===== config.mk =====
export PLATFORM = asap7
export DESIGN_NAME = mealy_moore_robot_flat
export DESIGN_NICKNAME = d
export VERILOG_FILES = /design/src/rtl/mealy_moore_robot_if.sv /design/src/rtl/mealy_moore_robot.sv /design/src/flat_wrapper.sv
export SDC_FILE = /design/constraint.sdc
export NUM_CORES = 1
export LEC_CHECK = 0
export BUFFER_PORTS_ARGS = -buffer_cell BUFx4_ASAP7_75t_R
export CAP_MARGIN = 20
export CORE_AREA = 2 2 6.1 6.3
export CORNER = BC
export CTS_CLUSTER_SIZE = 10
export DETAILED_ROUTE_END_ITERATION = 10
export DIE_AREA = 0 0 8.1 8.3
export GPL_ROUTABILITY_DRIVEN = 0
export GPL_TIMING_DRIVEN = 0
export HOLD_SLACK_MARGIN = 2.0
export PLACE_DENSITY_LB_ADDON = 0.2
export SETUP_SLACK_MARGIN = 15.0
export SLEW_MARGIN = 40
export SYNTH_ARGS = -nofsm -noshare
export SYNTH_HDL_FRONTEND = slang
export SYNTH_SLANG_ARGS = --single-unit

===== constraint.sdc =====
# times in ps, capacitances in fF
create_clock -name initial_clk -period 160 [get_ports initial_clk]
set_input_delay 24 -clock initial_clk [delete_from_list [all_inputs] [get_ports initial_clk]]
set_output_delay 24 -clock initial_clk [all_outputs]
set_load 5 [all_outputs]

===== src/rtl/mealy_moore_robot_if.sv =====
// rtl/mealy_moore_robot_if.sv - sensor/command bundle between robot controller and map simulator
interface mealy_moore_robot_if;
  // Sensors: obstacle ahead, wall on left
  logic h;
  logic l;
  // Commands: step forward, rotate 90 degrees right
  logic f_mealy;
  logic r_mealy;
  logic f_moore;
  logic r_moore;

  // Map/simulator side: drives sensors, receives commands
  modport master (
    output h,
    output l,
    input  f_mealy,
    input  r_mealy,
    input  f_moore,
    input  r_moore
  );

  // Controller side: reads sensors, issues commands
  modport slave (
    input  h,
    input  l,
    output f_mealy,
    output r_mealy,
    output f_moore,
    output r_moore
  );
endinterface


===== src/rtl/mealy_moore_robot.sv =====
// rtl/mealy_moore_robot.sv - left-wall-following robot with parallel Mealy and Moore controllers
module mealy_moore_robot #(
  parameter int CLK_FREQ = 7
) (
  input  logic          initial_clk,
  input  logic          rst_n,
  output logic          clk_out,
  mealy_moore_robot_if.slave bus
);

  localparam int CW = (CLK_FREQ > 1) ? $clog2(CLK_FREQ) : 1;

  typedef enum logic [2:0] {
    S_SEARCH = 3'd0,
    S_FOLLOW = 3'd1,
    S_ROTATE = 3'd2,
    S_LEFT1  = 3'd3,
    S_LEFT2  = 3'd4,
    S_LEFT3  = 3'd5,
    S_CORNER = 3'd6
  } moore_state_t;

  typedef enum logic [1:0] {
    M_SEARCH = 2'd0,
    M_FOLLOW = 2'd1,
    M_TURN1  = 2'd2,
    M_TURN2  = 2'd3
  } mealy_state_t;

  logic [CW-1:0] count;
  logic          wrap;
  logic          tick;

  moore_state_t  moore_state;
  moore_state_t  moore_next;
  logic          moore_fwd;

  mealy_state_t  mealy_state;
  mealy_state_t  mealy_next;
  logic          mealy_fwd;

  // The tick is the cycle whose closing edge raises clk_out, so both FSMs
  // advance on exactly the edge the external map sees clk_out rise.
  assign wrap = (count == CW'(CLK_FREQ - 1));
  assign tick = wrap & ~clk_out;

  // Divider: count 0..CLK_FREQ-1, toggle clk_out on wrap
  always_ff @(posedge initial_clk) begin
    if (!rst_n) begin
      count   <= '0;
      clk_out <= 1'b0;
    end else if (wrap) begin
      count   <= '0;
      clk_out <= ~clk_out;
    end else begin
      count   <= count + 1'b1;
    end
  end

  // Moore state register, advanced only on tick
  always_ff @(posedge initial_clk) begin
    if (!rst_n) begin
      moore_state <= S_SEARCH;
    end else if (tick) begin
      moore_state <= moore_next;
    end
  end

  // Moore next state from state and sensors; forward decoded from state only
  always_comb begin
    moore_next = moore_state;
    moore_fwd  = 1'b1;
    case (moore_state)
      S_SEARCH: begin
        moore_fwd = 1'b1;
        if (bus.h)      moore_next = S_ROTATE;
        else if (bus.l) moore_next = S_FOLLOW;
        else            moore_next = S_SEARCH;
      end
      S_FOLLOW: begin
        moore_fwd = 1'b1;
        if (bus.h)      moore_next = S_ROTATE;
        else if (bus.l) moore_next = S_FOLLOW;
        else            moore_next = S_LEFT1;
      end
      S_ROTATE: begin
        moore_fwd = 1'b0;
        if (bus.h)      moore_next = S_ROTATE;
        else if (bus.l) moore_next = S_FOLLOW;
        else            moore_next = S_SEARCH;
      end
      // Three right turns make the left turn around the lost wall's corner
      S_LEFT1: begin
        moore_fwd  = 1'b0;
        moore_next = S_LEFT2;
      end
      S_LEFT2: begin
        moore_fwd  = 1'b0;
        moore_next = S_LEFT3;
      end
      S_LEFT3: begin
        moore_fwd  = 1'b0;
        moore_next = S_CORNER;
      end
      // Step past the corner before re-acquiring the wall
      S_CORNER: begin
        moore_fwd = 1'b1;
        if (bus.h)      moore_next = S_ROTATE;
        else if (bus.l) moore_next = S_FOLLOW;
        else            moore_next = S_SEARCH;
      end
      // Unused encoding: behave as search and recover on the next tick
      default: begin
        moore_fwd  = 1'b1;
        moore_next = S_SEARCH;
      end
    endcase
  end

  // Mealy state register, advanced only on tick
  always_ff @(posedge initial_clk) begin
    if (!rst_n) begin
      mealy_state <= M_SEARCH;
    end else if (tick) begin
      mealy_state <= mealy_next;
    end
  end

  // Mealy next state and command from state plus live sensors
  always_comb begin
    mealy_next = mealy_state;
    mealy_fwd  = 1'b1;
    case (mealy_state)
      M_SEARCH: begin
        if (bus.h) begin
          mealy_fwd  = 1'b0;
          mealy_next = M_FOLLOW;
        end else begin
          mealy_fwd  = 1'b1;
          mealy_next = bus.l ? M_FOLLOW : M_SEARCH;
        end
      end
      M_FOLLOW: begin
        if (bus.h) begin
          mealy_fwd  = 1'b0;
          mealy_next = M_FOLLOW;
        end else if (bus.l) begin
          mealy_fwd  = 1'b1;
          mealy_next = M_FOLLOW;
        end else begin
          // Wall lost: first of three right turns
          mealy_fwd  = 1'b0;
          mealy_next = M_TURN1;
        end
      end
      M_TURN1: begin
        mealy_fwd  = 1'b0;
        mealy_next = M_TURN2;
      end
      M_TURN2: begin
        mealy_fwd  = 1'b0;
        mealy_next = M_SEARCH;
      end
      default: begin
        mealy_fwd  = 1'b1;
        mealy_next = M_SEARCH;
      end
    endcase
  end

  // Commands are one-hot out of reset and all low while reset is held
  assign bus.f_moore = rst_n &  moore_fwd;
  assign bus.r_moore = rst_n & ~moore_fwd;
  assign bus.f_mealy = rst_n &  mealy_fwd;
  assign bus.r_mealy = rst_n & ~mealy_fwd;

endmodule


===== src/flat_wrapper.sv =====
// flat-port wrapper written by rule: the top's interface ports become plain ports
module mealy_moore_robot_flat 
#(
  parameter int CLK_FREQ = 7
)
  (initial_clk, rst_n, clk_out, bus_h, bus_l, bus_f_mealy, bus_r_mealy, bus_f_moore, bus_r_moore);
  mealy_moore_robot_if bus_i ();
  input  logic initial_clk;
  input  logic rst_n;
  output logic clk_out;
  input wire logic [$bits(bus_i.h)-1:0] bus_h;
  input wire logic [$bits(bus_i.l)-1:0] bus_l;
  output wire logic [$bits(bus_i.f_mealy)-1:0] bus_f_mealy;
  output wire logic [$bits(bus_i.r_mealy)-1:0] bus_r_mealy;
  output wire logic [$bits(bus_i.f_moore)-1:0] bus_f_moore;
  output wire logic [$bits(bus_i.r_moore)-1:0] bus_r_moore;
  assign bus_i.h = bus_h;
  assign bus_i.l = bus_l;
  assign bus_f_mealy = bus_i.f_mealy;
  assign bus_r_mealy = bus_i.r_mealy;
  assign bus_f_moore = bus_i.f_moore;
  assign bus_r_moore = bus_i.r_moore;
  mealy_moore_robot #(.CLK_FREQ(CLK_FREQ)) u_core (.initial_clk(initial_clk), .rst_n(rst_n), .clk_out(clk_out), .bus(bus_i));
endmodule

===== asap7_excerpts/config.mk =====
# From asap7/config.mk (excerpt)
# The design's config.mk overrides what is set with ?=.
export DONT_USE_CELLS          = *x1p*_ASAP7* *xp*_ASAP7*
export DONT_USE_CELLS          += SDF* ICG*
export PLACE_DENSITY ?= 0.60
export MIN_ROUTING_LAYER       ?= M2
export MIN_CLK_ROUTING_LAYER   ?= M4
export MAX_ROUTING_LAYER       ?= M7

===== asap7_excerpts/tech.lef =====
# From asap7/lef/asap7_tech_1x_201209.lef (excerpt)
LAYER M2
  TYPE ROUTING ;
  DIRECTION HORIZONTAL ;
  WIDTH 0.018 ;
  PITCH 0.045 0.036 ;
END M2
LAYER M3
  TYPE ROUTING ;
  DIRECTION VERTICAL ;
  PITCH 0.036 ;
  WIDTH 0.018 ;
END M3
LAYER M4
  TYPE ROUTING ;
  DIRECTION HORIZONTAL ;
  PITCH 0.048 ;
  WIDTH 0.024 ;
END M4
LAYER M5
  TYPE ROUTING ;
  DIRECTION VERTICAL ;
  PITCH 0.048 ;
  WIDTH 0.024 ;
END M5
LAYER M6
  TYPE ROUTING ;
  DIRECTION HORIZONTAL ;
  PITCH 0.064 ;
  WIDTH 0.032 ;
END M6
LAYER M7
  TYPE ROUTING ;
  DIRECTION VERTICAL ;
  PITCH 0.064 ;
  WIDTH 0.032 ;
  TYPE ROUTING ;
  DIRECTION VERTICAL ;
END M7
# From asap7/lef/asap7sc7p5t_28_R_1x_220121a.lef (excerpt)
SITE asap7sc7p5t
  CLASS CORE ;
  SIZE 0.054 BY 0.270 ;
END asap7sc7p5t

===== asap7_excerpts/setRC.tcl =====
# From asap7/setRC.tcl (excerpt)
# kohm/um and fF/um, for estimates until the routed wires are extracted.
set_layer_rc -layer M2 -resistance 4.62311E-02 -capacitance 1.84542E-01
set_layer_rc -layer M3 -resistance 3.63251E-02 -capacitance 1.53955E-01
set_layer_rc -layer M4 -resistance 2.03083E-02 -capacitance 1.89434E-01
set_layer_rc -layer M5 -resistance 1.93005E-02 -capacitance 1.71593E-01
set_layer_rc -layer M6 -resistance 1.18619E-02 -capacitance 1.76146E-01
set_layer_rc -layer M7 -resistance 1.25311E-02 -capacitance 1.47030E-01
set_wire_rc -signal -resistance 3.23151E-02 -capacitance 1.73323E-01
set_wire_rc -clock -resistance 5.13971E-02 -capacitance 1.44549E-01

===== asap7_excerpts/cells.lib =====
/* Parts of the Liberty data used for synthesis and timing (excerpt, values as in the source). It
   holds, for a selection of cell families, the type with the most instances after synthesis of the
   first run. Some cells of the worst setup path after synthesis of the first run are included.
   Delay tables are given for some arcs of that path, cut to the rows and columns near its slews and
   loads. Further tables are examples, with their first few index points only. Units and nominal
   conditions, the same in each file, are given once. Other cells, attributes and tables are
   omitted. */
/* asap7/lib/NLDM/asap7sc7p5t_AO_RVT_FF_nldm_211120.lib.gz */
library (asap7sc7p5t_AO_RVT_FF_nldm_211120) {
  delay_model : table_lookup;
  capacitive_load_unit (1,ff);
  leakage_power_unit : "1pW";
  time_unit : "1ps";
  voltage_unit : "1V";
  nom_temperature : 0;
  nom_voltage : 0.77;
  operating_conditions (PVT_0P77V_0C) {
    process : 1;
    temperature : 0;
    voltage : 0.77;
  }
  cell (AO21x1_ASAP7_75t_R) {
    area : 0.08748;
    leakage_power () {
      value : 82.0151;
    }
    pin (Y) {
      direction : output;
      function : "(A1 * A2) + (B)";
      max_capacitance : 46.08;
    }
    pin (A1) {
      direction : input;
      capacitance : 0.620008;
    }
    pin (A2) {
      direction : input;
      capacitance : 0.634173;
    }
    pin (B) {
      direction : input;
      capacitance : 0.634463;
    }
  }
}
/* asap7/lib/NLDM/asap7sc7p5t_INVBUF_RVT_FF_nldm_220122.lib.gz */
library (asap7sc7p5t_INVBUF_RVT_FF_nldm_211120) {
  cell (INVx1_ASAP7_75t_R) {
    area : 0.04374;
    leakage_power () {
      value : 32.6162;
    }
    pin (Y) {
      direction : output;
      function : "!A";
      max_capacitance : 46.08;
    }
    pin (A) {
      direction : input;
      capacitance : 0.683716;
    }
  }
}
/* asap7/lib/NLDM/asap7sc7p5t_OA_RVT_FF_nldm_211120.lib.gz */
library (asap7sc7p5t_OA_RVT_FF_nldm_211120) {
  lu_table_template (delay_template_7x7_x1) {
    variable_1 : input_net_transition;
    variable_2 : total_output_net_capacitance;
  }
  cell (OA21x2_ASAP7_75t_R) {
    area : 0.10206;
    leakage_power () {
      value : 118.393;
    }
    pin (Y) {
      direction : output;
      function : "(A1 * B) + (A2 * B)";
      max_capacitance : 92.16;
      timing () {
        related_pin : "A1";
        timing_sense : positive_unate;
        timing_type : combinational;
        cell_rise (delay_template_7x7_x1) {
          index_1 ("5, 10, 20");
          index_2 ("1.44, 2.88");
          values ( \
            "15.7801, 18.3333", \
            "17.2546, 19.8084", \
            "20.0816, 22.6091" \
          );
        }
      }
    }
    pin (A1) {
      direction : input;
      capacitance : 0.618357;
    }
    pin (A2) {
      direction : input;
      capacitance : 0.64849;
    }
    pin (B) {
      direction : input;
      capacitance : 0.636321;
    }
  }
}
/* asap7/lib/NLDM/asap7sc7p5t_SIMPLE_RVT_FF_nldm_211120.lib.gz */
library (asap7sc7p5t_SIMPLE_RVT_FF_nldm_250407) {
  lu_table_template (delay_template_7x7) {
    variable_1 : input_net_transition;
    variable_2 : total_output_net_capacitance;
  }
  cell (AND3x1_ASAP7_75t_R) {
    area : 0.08748;
    cell_leakage_power : 64.4823;
    leakage_power () {
      value : 64.4823;
    }
    pin (Y) {
      direction : output;
      function : "(A * B * C)";
      max_capacitance : 46.08;
      timing () {
        related_pin : "C";
        timing_sense : positive_unate;
        timing_type : combinational;
        cell_rise (delay_template_7x7) {
          index_1 ("10, 20");
          index_2 ("1.44, 2.88, 5.76");
          values ( \
            "20.4043, 24.8589, 32.8505", \
            "21.6116, 26.0782, 34.0846" \
          );
        }
      }
    }
    pin (A) {
      direction : input;
      capacitance : 0.653322;
    }
    pin (B) {
      direction : input;
      capacitance : 0.612447;
    }
    pin (C) {
      direction : input;
      capacitance : 0.645417;
    }
  }
  cell (AND4x1_ASAP7_75t_R) {
    area : 0.10206;
    pin (Y) {
      direction : output;
      function : "(A * B * C * D)";
      max_capacitance : 46.08;
      timing () {
        related_pin : "D";
        timing_sense : positive_unate;
        timing_type : combinational;
        cell_rise (delay_template_7x7) {
          index_1 ("20, 40");
          index_2 ("0.72, 1.44");
          values ( \
            "23.1777, 26.0617", \
            "24.6138, 27.5692" \
          );
        }
      }
    }
    pin (A) {
      direction : input;
      capacitance : 0.65759;
    }
    pin (B) {
      direction : input;
      capacitance : 0.613859;
    }
    pin (C) {
      direction : input;
      capacitance : 0.612111;
    }
    pin (D) {
      direction : input;
      capacitance : 0.630056;
    }
  }
  cell (NOR2x1_ASAP7_75t_R) {
    area : 0.08748;
    pin (Y) {
      direction : output;
      function : "(!A * !B)";
      max_capacitance : 46.08;
      timing () {
        related_pin : "A";
        timing_sense : negative_unate;
        timing_type : combinational;
        cell_rise (delay_template_7x7) {
          index_1 ("10, 20, 40");
          index_2 ("0.72, 1.44");
          values ( \
            "8.09743, 10.0696", \
            "9.68593, 12.0373", \
            "11.8207, 14.7139" \
          );
        }
      }
    }
    pin (A) {
      direction : input;
      capacitance : 1.08944;
    }
    pin (B) {
      direction : input;
      capacitance : 1.10419;
    }
  }
}
/* asap7/lib/NLDM/asap7sc7p5t_SEQ_RVT_FF_nldm_220123.lib */
library (asap7sc7p5t_SEQ_RVT_FF_nldm_220123) {
  lu_table_template (delay_template_7x7) {
    variable_1 : input_net_transition;
    variable_2 : total_output_net_capacitance;
  }
  power_lut_template (passive_power_template_7x1) {
    variable_1 : input_transition_time;
  }
  cell (DFFHQNx1_ASAP7_75t_R) {
    area : 0.2916;
    leakage_power () {
      value : 150.698;
    }
    pin (QN) {
      direction : output;
      function : "IQN";
      max_capacitance : 46.08;
      timing () {
        related_pin : "CLK";
        timing_sense : non_unate;
        timing_type : rising_edge;
        cell_fall (delay_template_7x7) {
          index_1 ("5, 10");
          index_2 ("1.44, 2.88, 5.76, 11.52");
          values ( \
            "35.789, 41.5655, 50.4255, 65.2031", \
            "37.3171, 43.095, 51.954, 66.7169" \
          );
        }
      }
    }
    pin (CLK) {
      direction : input;
      capacitance : 0.52201;
      internal_power () {
        when : "(!D * !QN)";
        fall_power (passive_power_template_7x1) {
          index_1 ("5, 10, 20");
          values ( \
            "0.729938, 0.724046, 0.718802" \
          );
        }
      }
    }
    pin (D) {
      direction : input;
      capacitance : 0.62135;
    }
    ff (IQN,IQNN) {
      clocked_on : "CLK";
      next_state : "!D";
    }
  }
}

== Cells and area after synthesis of the first run, for the excerpt's cell types ==
Cells by type
  DFFHQNx1: number 9, total area 2.624 um^2
  INVx1: number 9, total area 0.394 um^2
  OA21x2: number 8, total area 0.816 um^2
  AND3x1: number 6, total area 0.525 um^2
  AO21x1: number 5, total area 0.437 um^2
  NOR2x1: number 4, total area 0.350 um^2
  AND4x1: number 1, total area 0.102 um^2
  other types (10): number 19, total area 1.895 um^2
  total: number 61, total area 7.144 um^2

== Cell delays on the worst setup path before layout of the first run ==
Ideal clock, no wire load.
Launch
  path kind: reg-to-reg
  launch clock arrival: 0.0 ps
Arc by arc
  DFFHQNx1: arc CLK to QN, edge in and out rise to fall, input transition 0.0 ps, fanout 6, load 4.64 fF, arc delay 45.5 ps
  NOR2x1: arc A to Y, edge in and out fall to rise, input transition 33.0 ps, fanout 2, load 1.28 fF, arc delay 13.2 ps
  AND3x1: arc C to Y, edge in and out rise to rise, input transition 16.2 ps, fanout 5, load 3.12 fF, arc delay 26.3 ps
  AND4x1: arc D to Y, edge in and out rise to rise, input transition 23.1 ps, fanout 1, load 0.61 fF, arc delay 23.0 ps
  OA21x2: arc A1 to Y, edge in and out rise to rise, input transition 10.1 ps, fanout 1, load 0.62 fF, arc delay 15.8 ps
At the end point
  arrival: 123.7 ps
  data required time: 144.9 ps
  slack: 21.3 ps

==> results of run 1 <==
[layer usage]
| metal | up-vias | part of all wire [%] |
|---|---|---|
| M7 | - | 0 |
| M6 | 0 | 0 |
| M5 | 0 | 6.9 |
| M4 | 12 | 7.7 |
| M3 | 31 | 48 |
| M2 | 283 | 36 |
| M1 | 242 | - |
[power by group through the flow]
stage               sequential, uW  combinational (uW)  clock (uW)
finish                        90.7                30.9        63.3
detailed placement            93.6                27.5           0
global placement              93.6                27.3           0
floorplan                     93.3                19.5           0
CTS                           90.9                29.9        63.6
global route                  90.9                32.1        66.8
[metrics by stage]
stage,hold slack [ps],instances
floorplan,43.6,61
global placement,49.6,99
detailed placement,49.7,99
CTS,32.9,107
global route,33.6,108
finish,33.2,108
[layout by cell type (no fill, tap or decap), types with 2 or more instances in the layout]
master	instances
DFFHQNx1	8
BUFx6f	4
AND2x2	2
OA21x2	8
OA211x2	3
BUFx4	4
NOR2x1	4
AND3x1	6
AO21x1	5
INVx1	9
AOI21x1	2
BUFx3	5
OR3x1	4
INVx2	2
BUFx2	5
[state kept, by name, summed over array words and instances (netlist names)]
| register | flops |
|---|---|
| u_core.moore_state | 3 |
| u_core.mealy_state | 2 |
| u_core.count | 3 |
| u_core.clk_out | 1 |
[final cells by class]
class                           instances  area [sq um]
Timing Repair Buffer                   13          1.43
Fill cell                             100          6.37
Buffer                                  1        0.0729
Clock buffer                            4         0.292
Tap cell                               30         0.875
Inverter                               11         0.510
Multi-Input combinational cell         40          3.99
Sequential cell                         9          2.64
[cells by family (layout without fill, tap and decap cells)]
family	count (synthesis)	after routing	share of synthesized area (%)
compound gates	19	19	27.6
flops	9	9	36.7
buf+inv	12	29	8.16
simple gates	20	20	25.3
xor+xnor	1	1	2.24
[worst min-delay path, stage by stage]
cell,delay (ps)
BUFx4,16
OR3x1,13
OR3x1,13
AOI21x1,7
[what timing repair did]
item                       in CTS  in global routing
hold buffers                    0                  0
setup buffers                   4                  1
pin swaps                       2                  0
setup endpoints to repair       4                  5
resized for setup              10                  0
[worst paths after layout]
kind	depth (start not counted)	startpoint	end
max	3	u_core.moore_state[1]	bus_f_moore
min	4	bus_h	u_core.mealy_state[1]
max reg2reg	4	u_core.count[0]	u_core.mealy_state[1]
min reg2reg	2	u_core.clk_out	u_core.clk_out
==> metrics.md, run 1 <==
| Metric | Value |
|---|---|
| Vias per cell | 5.26 |
| Count of final hold-check violations | 0 |
| CP cell instances | XNOR2x2 > AND2x4 > BUFx6f |
| CP Class | flip-flop to primary output |
| Nets | 83 |
| CP Launch Type | flip-flop |
| Vias in the first global route | 541 |
| Die X | 8.10 microns |
| Seq pwr share | 49.1% |
| Die footprint | 67.2 sq um |
| Dpl cell area | 8.84 sq um |
| Post-place setup slack | 13.0 ps |
| Synth Register Bits | 9 |
| Root Buffer | BUFx2 |
| Worst path slowest cell | DFFHQNx2 |
| Initial Utilization | 44.1% |
| Slew Limit Fails | 0 |
| Die height | 8.30 microns |
| M3 WL post-DR | 62 microns |
| FFs w/ async S/R, synth | 0% |
| Pint | 138 uW |
| Total CTS buffers | 3 |
| WL M2 | 47 microns |
| Status | finished clean |
| Max VDD drop | 0.00590 V |
| Synth top cells by count | DFFHQNx1, INVx1, OA21x2 |
| Drt drc | 0 |
| Setup tns final | 0 ps |
| Worst reg2reg setup slack | 19 ps |
| Synth Area per Inst | 0.117 sq um |
| Clk buf depth | 2 |
| Port Buf Inserts | 8 |
| WP buf/inv | 1 |
| Final setup viols | 0 |
| Net Sw Frac | 25.4% |
| Syn nets | 65 |
| N_diodes | 0 |
| Critical Path RT | 136 ps |
| Hold Path Class | primary input to flip-flop |
| Grt M2 use | 4.87% |
| Post-Synthesis Cells | 61 |
| CTS tree | done |
| Placeable Area | 16.2 sq um |
| Overall power | 185 uW |
| Fmax | 6540 MHz |
| M3 Use GR | 5.15% |
| Clk network pwr share | 34.2% |
| Synth unique cells | 17 |
| Seq/Total Area, Yosys | 36.7% |
| Synthesis warning total | 1 |
| Antenna-violating nets left | 0 |
| M4 WL post-DR | 10 microns |
| Max Cap Viol | 0 |
| Final worst path period need | 153 ps |
| Delay-heaviest family, CP | flip-flops |
| Vias post-DR | 568 |
| Critical Path Sink Type | primary output |
| Row cnt | 15 |
| First-pass GRT wire length | 231 microns |
| Clk slew on worst S/H paths | 13 ps |
| H-tree Lvls | 1 |
| Slew HR | 87.6% |
| Synth area leader | DFFHQNx1 |
| Final Core Density | 60.6% |
| Initial DRC Count | 26 |
| Power share of the combinational group | 16.7% |
| Share of cells above drive strength 1 | 48.7% |
| Worst-path fanout max | 2 |
| Largest net degree at the start of global routing | 11 |
| Total gr overflow | 0 |
| RSZ-0062 raised after global routing | yes |
| Worst slew pin tran | 39.7 ps |
| TritonRoute pass-1 iters | 4 |
| GRT Overall Usage | 2.74% |
| Final WS setup | 7.12 ps |
| CTS Sinks | 9 |
| Leak Pwr | 0.00661 uW |
| Wire per inst | 1.20 microns |
| Dpl hpwl | 103 microns |
| I/O Pins | 9 |
| Worst-Skew Late Latency | 29 ps |
| Fin crit share | 95.6% |
| Design Area, Final | 9.81 sq um |
| CP arrival | 129 ps |
| Sw Pwr | 47.0 uW |
| Most used routing layer | M3 |
| Post-Route WL | 130 microns |
| Setup Skew | 1.29 ps |
| Post-synth top area share | 36.7% |
| Synth top area cells | DFFHQNx1, OA21x2, AND3x1, AO21x1, INVx1 |
| PwrDens | 18800 nW/um^2 |
| Crit-path max cell delay | 43 ps |
| Area Overhead vs Synth | 37.4% |
| Mapped Area | 7.14 sq um |
| Synth Flop Type | DFFHQNx1 |
| GR Util M4 | 1.86% |
No activity file was read; power rests on OpenSTA's default activity.
==> run 2: changes to the inputs <==
Settings changed: PLACE_DENSITY set to 0.73, PLACE_DENSITY_LB_ADDON 0.2 to not set.
==> run 2 against run 1 <==
Against the previous run:
- count of clock-buffer cells in the layout stayed put
- critical path type unchanged
- worst setup slack lost 5.7 ps
- non-clock buffer count decreased by 3
- critical path depth is the same
- routed wire length increased by 4.6%
- core utilization is 1.5 points lower
- sequential power up 0.4%
- die area did not move
- sequential share of layout area increased by 0.85 points
- final cell count fell by 2.8%
==> metrics.md, run 2 (synthesized netlist as in run 1, its figures left out) <==
| Metric | Value |
|---|---|
| Root Buffer | BUFx2 |
| Area Overhead vs Synth | 33.9% |
| PwrDens | 19300 nW/um^2 (+2.6%) |
| H-tree Lvls | 1 (unchanged) |
| Share of cells above drive strength 1 | 48.0% (-0.72 points) |
| Die height | 8.30 microns (unchanged) |
| Status | finished clean |
| Total gr overflow | 0 (unchanged) |
| CTS Hold Bufs | 0 (unchanged) |
| Total CTS buffers | 3 (unchanged) |
| CTS Sinks | 9 (unchanged) |
| Crit-path max cell delay | 43 ps (about the same) |
| N_diodes | 0 (unchanged) |
| Critical Path RT | 136 ps (about the same) |
| Die footprint | 67.2 sq um (unchanged) |
| Critical Path Sink Type | primary output |
| TritonRoute pass-1 iters | 2 (-2) |
| Vias post-DR | 572 (+0.70%) |
| Max VDD drop | 0.00331 V (-44%) |
| CTS tree | done |
| Nets | 80 (-3.6%) |
| Wire per inst | 1.30 microns (+7.6%) |
| CP arrival | 135 ps (+6 ps) |
| Final worst path period need | 159 ps (+5.66 ps) |
| Hold Path Class | primary input to flip-flop |
| Worst-path fanout max | 4 (+2) |
| CP Class | flip-flop to primary output |
| I/O Pins | 9 (unchanged) |
| Setup tns final | 0 ps (unchanged) |
| Fill cell count | 98 (-2.0%) |
| Count of final hold-check violations | 0 (unchanged) |
| Leak Pwr | 0.00624 uW (-5.6%) |
| Largest net degree at the start of global routing | 11 (unchanged) |
| Final WS setup | 1.46 ps (-5.66 ps) |
| Worst-Skew Late Latency | 29 ps (about the same) |
| Clk buf depth | 2 (unchanged) |
| Port Buf Inserts | 8 (unchanged) |
| Vias per cell | 5.45 (+3.6%) |
| RSZ-0062 raised after global routing | yes |
| Slew Limit Fails | 0 (unchanged) |
| GRT Overall Usage | 2.65% (-0.084 points) |
| Regs by FF count | u_core.count x3, u_core.moore_state x3, u_core.mealy_state x2 |
| Max Cap Viol | 0 (unchanged) |
| Clk slew on worst S/H paths | 13 ps (about the same) |
| Worst path slowest cell | DFFHQNx1 |
| CP Launch Type | flip-flop |
| Placeable Area | 16.2 sq um (unchanged) |
| Drt drc | 0 (unchanged) |
| Initial DRC Count | 19 (-27%) |
| Fmax | 6310 MHz (-3.6%) |
| Die X | 8.10 microns (unchanged) |
| Final setup viols | 0 (unchanged) |
| WP buf/inv | 1 (unchanged) |
| Delay-heaviest family, CP | flip-flops |
| Most frequent cells in the layout | INVx1, OA21x2, DFFHQNx1 |
| CP cell instances | OA211x2 > AND2x4 > BUFx6f |
| Worst slew pin tran | 39.7 ps (-0.0174 ps) |
| Post-place setup slack | 12.4 ps (-0.638 ps) |
| First-pass GRT wire length | 228 microns (-1.3%) |
| Slew HR | 87.6% (about the same) |
| Dpl hpwl | 102 microns (-0.39%) |
| Antenna-violating nets left | 0 (unchanged) |
| Post-Route WL | 136 microns (+4.6%) |
| Setup Skew | 1.74 ps (+0.447 ps) |
| Vias in the first global route | 562 (+3.9%) |
| Initial Utilization | 44.1% (unchanged) |
| Commonest non-fill, non-tap cell in the layout | INVx1 |
| Row cnt | 15 (unchanged) |
| Fin crit share | 99.1% (+3.5 points) |
run 2: changes by cell type in the layout (fill, tap and decap cells not counted), sizes merged:
| cell | change |
|---|---|
| BUF | -3 |
run 2: metal layers:
layer	part of all wire [%]	global-route usage (%)	routed length, microns
M2	35	4.61	47
M6	0	0	0
M5	5.9	1.18	8
M7	0	0	0
M3	51	5.39	70
M4	6.6	1.80	9
run 2: worst paths after layout:
path	endpoint	slack (ps)	startpoint	depth (start not counted)
worst min-delay path	u_core.mealy_state[1]	33	bus_l	4
worst min register to register	u_core.mealy_state[1]	51	u_core.mealy_state[0]	2
worst max-delay path	bus_f_mealy	1	u_core.mealy_state[1]	3
worst max register to register	u_core.mealy_state[1]	19	u_core.count[0]	4
run 2: cell type report:
| type | count | area [sq um] | share of cell area [%] |
|---|---|---|---|
| Tap cell | 30 | 0.875 | 9.15 |
| Inverter | 11 | 0.510 | 5.34 |
| Sequential cell | 9 | 2.65 | 27.7 |
| Clock buffer | 4 | 0.292 | 3.05 |
| Buffer | 1 | 0.0729 | 0.762 |
| Timing Repair Buffer | 10 | 1.17 | 12.2 |
| Multi-Input combinational cell | 40 | 3.99 | 41.8 |
run 2: through the flow:
stage | cells | total power, uW | cell area, sq um | hold WS, ps | utilization, %
floorplan | 61 | 113 | 7.14 | 43.6 | -
global placement | 99 | 121 | 8.84 | 49.8 | 54.6
detailed placement | 99 | 121 | 8.84 | 50.4 | 54.6
CTS | 105 | 185 | 9.52 | 32.7 | 58.8
global route | 105 | 189 | 9.56 | 34.0 | 59.1
finish | 105 | 185 | 9.56 | 33.1 | 59.1
run 2: tightest hold or removal path, delay by kind of cell:
| family | cells | cell delay [ps] |
|---|---|---|
| AO/OA/AOI/OAI | 1 | 7 |
| buffers and inverters | 1 | 16 |
| AND/OR/NAND/NOR | 2 | 26 |
run 2: timing repair:
| item | 4_1_cts | 5_1_grt |
|---|---|---|
| pin swaps | 2 | 1 |
| resized for setup | 9 | 2 |
| setup buffers | 2 | 0 |
| setup endpoints to repair | 4 | 5 |
run 2: power by group:
| part | internal (uW) | total, uW | leakage (uW) | switching (uW) |
|---|---|---|---|---|
| sequential | 87.8 | 91.1 | 0.00156 | 3.31 |
| combinational | 16.2 | 29.7 | 0.00451 | 13.4 |
| clock | 33.1 | 64.1 | 0.000174 | 31.0 |
==> run 3: changes to the inputs <==
Settings changed: ABC_AREA set to 1, CORE_AREA 2 2 6.1 6.3 to not set, CORE_MARGIN set to 2, CORE_UTILIZATION set to 50, CTS_CLUSTER_DIAMETER set to 8, DIE_AREA 0 0 8.1 8.3 to not set, PLACE_DENSITY 0.73 to 0.79.
==> run 3 against run 2 <==
Against the previous run:
- the flow now finishes with violations (negative setup slack)
- final cell count is 14% higher
- die area down 1.8%
- fmax down 2.9%
- total power grew 29%
- hold slack got worse by 16 ps
- combinational power up 43%
- sequential cell count unchanged
- sequential power is 5.0% higher
- first-iteration DRC count down 16%
- clock skew increased by 0.86 ps
- critical path type unchanged
- highest routed layer unchanged
- non-clock buffer count up 9
- clock power increased by 58%
==> metrics.md, run 3 <==
| Metric | Value |
|---|---|
| Net Sw Frac | 25.5% (-0.34 points) |
| Pint | 178 uW (+30%) |
| Total placed cells including tap cells | 105 (+6.1%) |
| Synth Area per Inst | 0.123 sq um (+5.4%) |
| Share of cells above drive strength 1 | 46.7% (-1.3 points) |
| Die footprint | 66.0 sq um (-1.8%) |
| Final WS setup | -3.19 ps (-4.66 ps) |
| Vias in the first global route | 644 (+15%) |
| CTS Sinks | 9 (unchanged) |
| Synthesis warning total | 1 (unchanged) |
| CP cell instances | INVx2 > NAND2x2 > AND3x1 > BUFx6f |
| Synth top area cells | DFFHQNx1, NAND2x1, OAI21x1, AOI21x1, AND3x1 |
| Slew Limit Fails | 0 (unchanged) |
| Setup Skew | 2.60 ps (+0.860 ps) |
| FFs w/ async S/R, synth | 0% (unchanged) |
| PwrDens | 20000 nW/um^2 (+3.4%) |
| Worst-Skew Late Latency | 30 ps (about the same) |
| Post-synth top area share | 30.8% (-5.9 points) |
| Synth unique cells | 17 (unchanged) |
| Synth Register Bits | 9 (unchanged) |
| Fin crit share | 102% (+2.9 points) |
| Hold Path Class | primary input to flip-flop |
| Vias per cell | 5.06 (-7.1%) |
| Regs by FF count | u_core.count x3, u_core.moore_state x3, u_core.mealy_state x2 |
| H-tree Lvls | 1 (unchanged) |
| Max VDD drop | 0.00645 V (+95%) |
| Critical R2R Capture | u_core.moore_state[1] |
| Power share of the combinational group | 17.8% (+1.8 points) |
| Worst reg2reg setup slack | 22 ps (+3 ps) |
| Non-filler cells in the finished layout | 120 (+14%) |
| Drt drc | 0 (unchanged) |
| Fill cell count | 79 (-19%) |
| Initial Utilization | 55.6% (+11 points) |
| GRT Overall Usage | 3.06% (+0.41 points) |
| Post-Synthesis Cells | 69 (+13%) |
| Area Overhead vs Synth | 40.6% |
| M3 Use GR | 6.73% (+1.3 points) |
| Most frequent cells in the layout | BUFx3, NAND2x1, INVx1, OAI21x1, DFFHQNx1 |
| Worst path slowest cell | DFFHQNx2 |
| Die X | 8.13 microns (+0.32%) |
| Placeable Area | 15.3 sq um (-5.4%) |
| Largest net degree at the start of global routing | 11 (unchanged) |
| Status | finished, violations left |
| Seq. cell area | 2.65 sq um (unchanged) |
| Syn nets | 73 (+12%) |
| First-pass GRT wire length | 269 microns (+18%) |
| Wire per inst | 1.24 microns (-4.1%) |
| Worst path depth | 4 (+1) |
| Fmax | 6130 MHz (-2.9%) |
| Max Cap Viol | 0 (unchanged) |
| Nets | 97 (+21%) |
| CP Class | flip-flop to primary output |
| I/O Pins | 9 (unchanged) |
| R2R cell count | 4 (unchanged) |
| Commonest non-fill, non-tap cell in the layout | BUFx3 |
| Vias post-DR | 607 (+6.1%) |
| Critical Path Sink Type | primary output |
| Sw Pwr | 61.0 uW (+28%) |
| Initial DRC Count | 16 (-3) |
| N_diodes | 0 (unchanged) |
| Root Buffer | BUFx2 |
| Synth Flop Type | DFFHQNx1 |
| Total gr overflow | 0 (unchanged) |
| GR Util M4 | 1.29% (-0.51 points) |
| Clk network pwr share | 42.2% (+7.5 points) |
| Crit-path max cell delay | 50 ps (+7 ps) |
| RSZ-0062 raised after global routing | yes |
| Post-place setup slack | 6.44 ps (-5.97 ps) |
| Antenna-violating nets left | 0 (unchanged) |
| Hold slack | 16.8 ps (-16.3 ps) |
| Most common cell in the synthesized netlist | NAND2x1 |
| Most used routing layer | M3 |
| Critical Path RT | 136 ps (about the same) |
| Post-Route WL | 149 microns (+9.6%) |
| Dpl hpwl | 117 microns (+15%) |
| Slew HR | 83.8% (-3.8 points) |
| Worst-path fanout max | 3 (-1) |
| TritonRoute pass-1 iters | 2 (unchanged) |
| Area taken by multi-input logic gates | 5.44 sq um (+36%) |
| Leak Pwr | 0.00870 uW (+39%) |
| Total CTS buffers | 3 (unchanged) |
| Delay-heaviest family, CP | flip-flops |
| Row cnt | 14 (-1) |
| Critical Path End | bus_f_moore |
| Die height | 8.13 microns (-2.1%) |
| CP arrival | 139 ps (+5 ps) |
| Count of final hold-check violations | 0 (unchanged) |
| Mapped Area | 8.52 sq um (+19%) |
| Clk buf depth | 2 (unchanged) |
| Failing checks | negative setup slack |
| CP Launch Type | flip-flop |
| Worst r2r src | u_core.count[1] |
| Clk slew on worst S/H paths | 16 ps (+3 ps) |
| Port Buf Inserts | 8 (unchanged) |
| CTS tree | done |
| Seq pwr share | 40.0% (-9.3 points) |
| Synth top cells by count | NAND2x1, DFFHQNx1, INVx1 |
| Seq/Total Area, Yosys | 30.8% (-5.9 points) |
| Grt M2 use | 5.99% (+1.4 points) |
| Final worst path period need | 163 ps (+4.66 ps) |
| Overall power | 239 uW (+29%) |
| WP buf/inv | 2 (+1) |
| Worst slew pin tran | 51.7 ps (+12.0 ps) |
| Final setup viols | 1 (+1) |
| CTS Hold Bufs | 0 (unchanged) |
| Synth area leader | DFFHQNx1 |
| Worst Setup SP | u_core.moore_state[2] |
| Final Core Density | 78.2% (+19 points) |
==> run 3: cell count changes after synthesis, sizes merged, moves of 2 or more <==
cell   change
NAND2     +13
OA21       -7
OAI21      +7
AO21       -5
AOI21      +4
NOR2       +4
OR3        -4
OA211      -3
AND3       -2
NOR3       +2
==> run 3: metal layers <==
| metal | vias up | share of wire (%) | wire length, microns |
|---|---|---|---|
| M7 | - | 0 | 0 |
| M6 | 0 | 0 | 0 |
| M5 | 0 | 2.7 | 4 |
| M4 | 7 | 5.4 | 8 |
| M3 | 23 | 52 | 78 |
| M2 | 315 | 39 | 58 |
| M1 | 262 | - | - |
==> run 3: layout make-up <==
class / count / area share [%]
Buffer: 1 / 0.609
Clock buffer: 4 / 3.78
Inverter: 11 / 4.87
Multi-Input combinational cell: 48 / 45.4
Sequential cell: 9 / 22.2
Tap cell: 28 / 6.82
Timing Repair Buffer: 19 / 16.3
==> run 3: stage by stage <==
step	setup TNS, ps	area (sq um)
floorplan	0	8.51
global placement	0	10.1
detailed placement	0	10.1
CTS	-5.72	11.6
global route	-8.46	12.0
finish	-3.19	12.0
==> run 3: worst min-delay path by stage <==
stage               start               endpoint  depth (start not counted)
finish              rst_n  u_core.mealy_state[0]                          3
global route        rst_n  u_core.mealy_state[0]                          3
CTS                 rst_n  u_core.mealy_state[0]                          3
detailed placement  rst_n  u_core.mealy_state[0]                          3
global placement    rst_n  u_core.mealy_state[0]                          3
floorplan           rst_n  u_core.mealy_state[0]                          2
==> run 3: repair_timing <==
item / CTS / global route
pin swaps: 7 / 3
setup buffers: 8 / 3
resized for setup: 13 / 2
endpoints found under the setup margin: 4 / 4
==> run 3: power groups by stage <==
stage               sequential (uW)  clock (uW)  combinational, uW
floorplan                      98.2           0               28.1
global placement               98.6           0               36.8
detailed placement             98.8           0               37.2
CTS                            95.8         101               41.5
global route                   95.9         105               44.3
finish                         95.7         101               42.6
==> run 3: kinds of logic (layout without fill, tap and decap cells) <==
group	count (synthesis)	in the layout	share of synthesized area [%]
AOI/OAI and AO/OA	14	14	19.0
DFF	9	9	30.8
buffers and inverters	12	35	7.36
xor gates and xnor gates	2	2	3.77
and+or+nand+nor	32	32	39.0
==> run 3: worst reg2reg max path, stage delays in order, from the launching register on <==
cell and delay [ps]:
DFFHQNx1 51, NOR2x2 17, NAND3x2 26, NOR3x1 25, NOR2x2 9
